File: src/rtl/trace_pkg.sv
// rtl/trace_pkg.sv - golden trace entry layout, checker FSM states and failure codes
package trace_pkg;

    localparam int ENTRY_W = 70;
    localparam int PC_MSB  = 69;
    localparam int PC_LSB  = 38;
    localparam int ENA_BIT = 37;
    localparam int REG_MSB = 36;
    localparam int REG_LSB = 32;
    localparam int VAL_MSB = 31;
    localparam int VAL_LSB = 0;

    typedef enum logic [2:0] {
        INIT = 3'd0,
        LOAD = 3'd1,
        RUN  = 3'd2,
        PASS = 3'd3,
        FAIL = 3'd4
    } state_t;

    localparam logic [1:0] CAUSE_NONE     = 2'd0;
    localparam logic [1:0] CAUSE_MISMATCH = 2'd1;
    localparam logic [1:0] CAUSE_TIMEOUT  = 2'd2;

    function automatic logic [ENTRY_W-1:0] pack_entry(
        input logic [31:0] pc,
        input logic        ena,
        input logic [4:0]  rd,
        input logic [31:0] value
    );
        return {pc, ena, rd, value};
    endfunction

endpackage

File: src/rtl/trace_entry_cmp.sv
// rtl/trace_entry_cmp.sv - combinational compare of one retired instruction against a golden entry
module trace_entry_cmp
    import trace_pkg::*;
(
    input  logic [ENTRY_W-1:0] exp_entry,
    input  logic [31:0]        act_pc,
    input  logic               act_ena,
    input  logic [4:0]         act_reg,
    input  logic [31:0]        act_value,
    output logic               match
);

    logic [31:0] exp_pc;
    logic        exp_ena;
    logic [4:0]  exp_reg;
    logic [31:0] exp_value;
    logic        pc_eq;
    logic        ena_eq;
    logic        reg_eq;
    logic        value_eq;

    assign exp_pc    = exp_entry[PC_MSB:PC_LSB];
    assign exp_ena   = exp_entry[ENA_BIT];
    assign exp_reg   = exp_entry[REG_MSB:REG_LSB];
    assign exp_value = exp_entry[VAL_MSB:VAL_LSB];

    assign pc_eq    = (exp_pc == act_pc);
    assign ena_eq   = (exp_ena == act_ena);
    assign reg_eq   = (exp_reg == act_reg);
    assign value_eq = (exp_value == act_value);

    // x0 writes are architecturally discarded, so their value is not compared
    assign match = pc_eq && ena_eq &&
                   (!exp_ena || (reg_eq && ((exp_reg == 5'd0) || value_eq)));

endmodule

File: config.mk
export PLATFORM = asap7
export DESIGN_NAME = trace_entry_cmp
export DESIGN_NICKNAME = d
export VERILOG_FILES = /design/src/rtl/trace_pkg.sv /design/src/rtl/trace_entry_cmp.sv
export SDC_FILE = /design/constraint.sdc
export NUM_CORES = 1
export LEC_CHECK = 0
export ABC_AREA = 1
export BUFFER_PORTS_ARGS = -buffer_cell BUFx4_ASAP7_75t_R
export CORE_MARGIN = 0.75
export CORE_UTILIZATION = 40
export CORNER = BC
export DETAILED_ROUTE_END_ITERATION = 10
export PLACE_DENSITY = 0.89
export SYNTH_ARGS = -nofsm -noshare
export SYNTH_HDL_FRONTEND = slang
export SYNTH_SLANG_ARGS = --single-unit
File: constraint.sdc
# times in ps, capacitances in fF
create_clock -name vclk -period 410
set_clock_uncertainty 15 [all_clocks]
set_input_delay 82 -clock vclk [all_inputs]
set_output_delay 82 -clock vclk [all_outputs]
set_load 1 [all_outputs]
### Word-level counts from Yosys, hierarchy flattened

Cells that the tools add are included.

* bits in registers: 0
* input bits: 140
* output and inout bits: 1
* word-level logic and storage cells: 11

* equality and inequality tests: 4
* reduce and logical (&&, ||, !) cells: 7

Operators with widths (number)
* equality test 32 bit: 2
* equality test 5 bit: 1
* logical NOT 5 bit: 1
* logical AND 1 bit: 3
* logical OR 1 bit: 2
* equality test 1 bit: 1
* logical NOT 1 bit: 1

### Longest topological paths before layout

* word-level depth: 5
* mapped depth: 8
* depth with buffers taken out: 8

### Worst setup path after synthesis

No wires, ideal clock.

* path type: input to output
* start: input act_value[1]
* end: output match
* data arrival time: 161.2 ps
* data required time: 313.0 ps
* setup slack: 151.8 ps
* stages on the path: 8
* path buffers: 0
* path through: XOR2x1 -> NOR2x1 -> NAND2x1 -> NOR2x1 -> NAND2x1 -> OAI21x1 -> NAND2x1 -> AOI21x1

* cells in the longest elaborated chain, start to end: 5

Ends and longest elaborated chain
* start, declared: line trace_entry_cmp.sv:9 `input logic [31:0] act_value,`
* equality test 32 bit: line trace_entry_cmp.sv:30 `assign value_eq = (exp_value == act_value);`
* logical OR 1 bit: line trace_entry_cmp.sv:34 `(!exp_ena || (reg_eq && ((exp_reg == 5'd0) || value_eq)));`
* logical AND 1 bit: line trace_entry_cmp.sv:34
* logical OR 1 bit: line trace_entry_cmp.sv:34
* logical AND 1 bit: line trace_entry_cmp.sv:33 `assign match = pc_eq && ena_eq &&`
* end, declared: line trace_entry_cmp.sv:10 `output logic match`

No other way between the ends.

### Final worst setup path

Same ends and word-level chain as after synthesis.

==> metrics.txt <==
leakage power 0.0249 uW; min cycle time layout 297 ps; GP Congestion 0.526; DR pass1 iterations 1; final worst-path cycle share 0.724; relative max-transition margin 0.945; Routed WL 450 um; startpoint types input pin; FP Rows 24; fin nets 414; unrepaired setup endpoints after global routing no; final cell count without fillers 320; core area 43.4 um2; DRC 0; Filler cells 216; Cell Chain, Critical Path BUFx4 -> XOR2x1 -> NOR2x1 -> NAND2x1 -> NOR2x1 -> NAND2x1 -> OAI21x1 -> NAND2x1 -> AOI21x1 -> BUFx4; Synth warnings 1; footprint of the multi-input gates 18.1 um2; number of setup violations in the final report 0; busiest grt layer M3; max cap viols 0; Starting Density 0.417; Placed Cells 320; final setup TNS 0 ps; Post-Syn Nets 271; Global Route M3 Usage 0.161; Die Wd 8.23 um; Worst Max-Slew Pin Slew 17.6 ps; total gr overflow 0; CP max FO 1; DR iter-0 viols 0; total power draw 111 uW; routing usage on M2 0.144; # clk buffers 0; register area 0 um2; Most Frequent Cell on Critical Path NAND2x1; WP data required 313 ps; Max stage delay on crit path 19 ps; worst hold-check slack 189 ps; post-route ant nets 0; PostCTS Resize Cnt 0; I/O Buffers 141; worst hold path type input pin to primary output; sequential area share after synthesis 0; Ports 141; mapped cell area 18.1 um2; CTS Hold Bufs 0; area growth from synthesis to layout 87.3%; library cells used by synthesis 12; Worst Path Arrival 200 ps; Slew Limit Fails 0; dpl hpwl 462 um; first-pass GRT wire length 736 um; Worst VDD drop 449 uV; M4 usage in global routing 0.0554; Via-to-Cell Ratio 4.79; Total GRT Usage 0.0848; pre-CTS setup slack 112 ps; syn avg cell area 0.138 um2; Cells after Synth 131; CP Capture Type primary output; die area 67.7 um2; number of diodes 0; Power Density 3270 nW/um2; Crit Path Class input pin to primary output; DR vias 1532; Area contributors post-synth XOR2x1 31%, XNOR2x1 21%, NAND2x1 13%, NOR2x1 12%, XOR2x2 8.9%; share of cells above drive strength 1 0.585; status finished clean; post-DR wirelength/cell 1.41 um; FF+latch count 0; max frequency 3370 MHz; top-area cell type share of the netlist area 0.309; postcts setup bufs 0; vias in the first global route 1831; pin count of the biggest net entering global routing 3; kind of cell adding the most delay to the critical path simple AND/OR/NAND/NOR gates; slack of the critical path 113 ps; critical path's slowest cell BUFx4; leading area contributor after synthesis XOR2x1; DIE HEIGHT 8.23 um; WP buf/inv 2; Final Hold Vio Count 0
-- report_power, final --
group | total, uW | internal (uW) | switching (uW)
Clock | 0 | 0 | 0
Sequential | 0 | 0 | 0
Combinational | 111 | 75.0 | 35.9
Total | 111 | 75.0 | 35.9
-- layout make-up --
class              count  area share
multi-input cells    131       0.534
well taps             48      0.0413
repair buffers       141       0.425
-- layer usage --
layer / routed length, um / vias up
M6: 0 / 0
M7: 0 / -
M3: 180 / 163
M2: 118 / 707
M4: 86 / 57
M1: - / 605
M5: 66 / 0
-- through the flow --
step	area (um2)	util
after floorplan	18.1	-
after global placement	33.9	0.781
after detailed placement	33.9	0.781
after CTS	33.9	0.781
after global routing	33.9	0.781
final	33.9	0.781
-- kinds of logic (layout without fill, tap and decap cells) --
kind of cell	after synthesis	after routing	synth area share
AO/OA/AOI/OAI	2	2	0.0129
AND/OR/NAND/NOR	59	59	0.323
XOR/XNOR	70	70	0.664
buffers and inverters	0	141	0
-- final timing paths --
kind / startpoint / to / slack (ps) / cells past startpoint
setup / recovery: act_value[1] / match / 113 / 10
hold / removal: exp_entry[37] / match / 189 / 3
-- cells in the final DEF, fill, tap and decap left out, drive strengths merged --
| master | n |
|---|---|
| AOI21 | 1 |
| NAND3 | 1 |
| XNOR2 | 28 |
| AND5 | 1 |
| NOR2 | 25 |
| OAI21 | 1 |
| OR5 | 1 |
| NOR3 | 5 |
| BUF | 141 |
| XOR2 | 42 |
| NAND2 | 26 |
-- cell usage after synthesis --
cell type,number
AND5x2,1
AOI21x1,1
NAND2x1,26
NAND3x1,1
NOR2x1,25
NOR3x1,5
OAI21x1,1
OR5x2,1
XNOR2x1,22
XNOR2x2,6
XOR2x1,32
XOR2x2,10
-- tightest hold or removal path, delay by kind of cell --
family                 cells  cell delay, ps
buffers and inverters      2              33
AO/OA/AOI/OAI              1               7
Power figures use the tool's default switching activity.
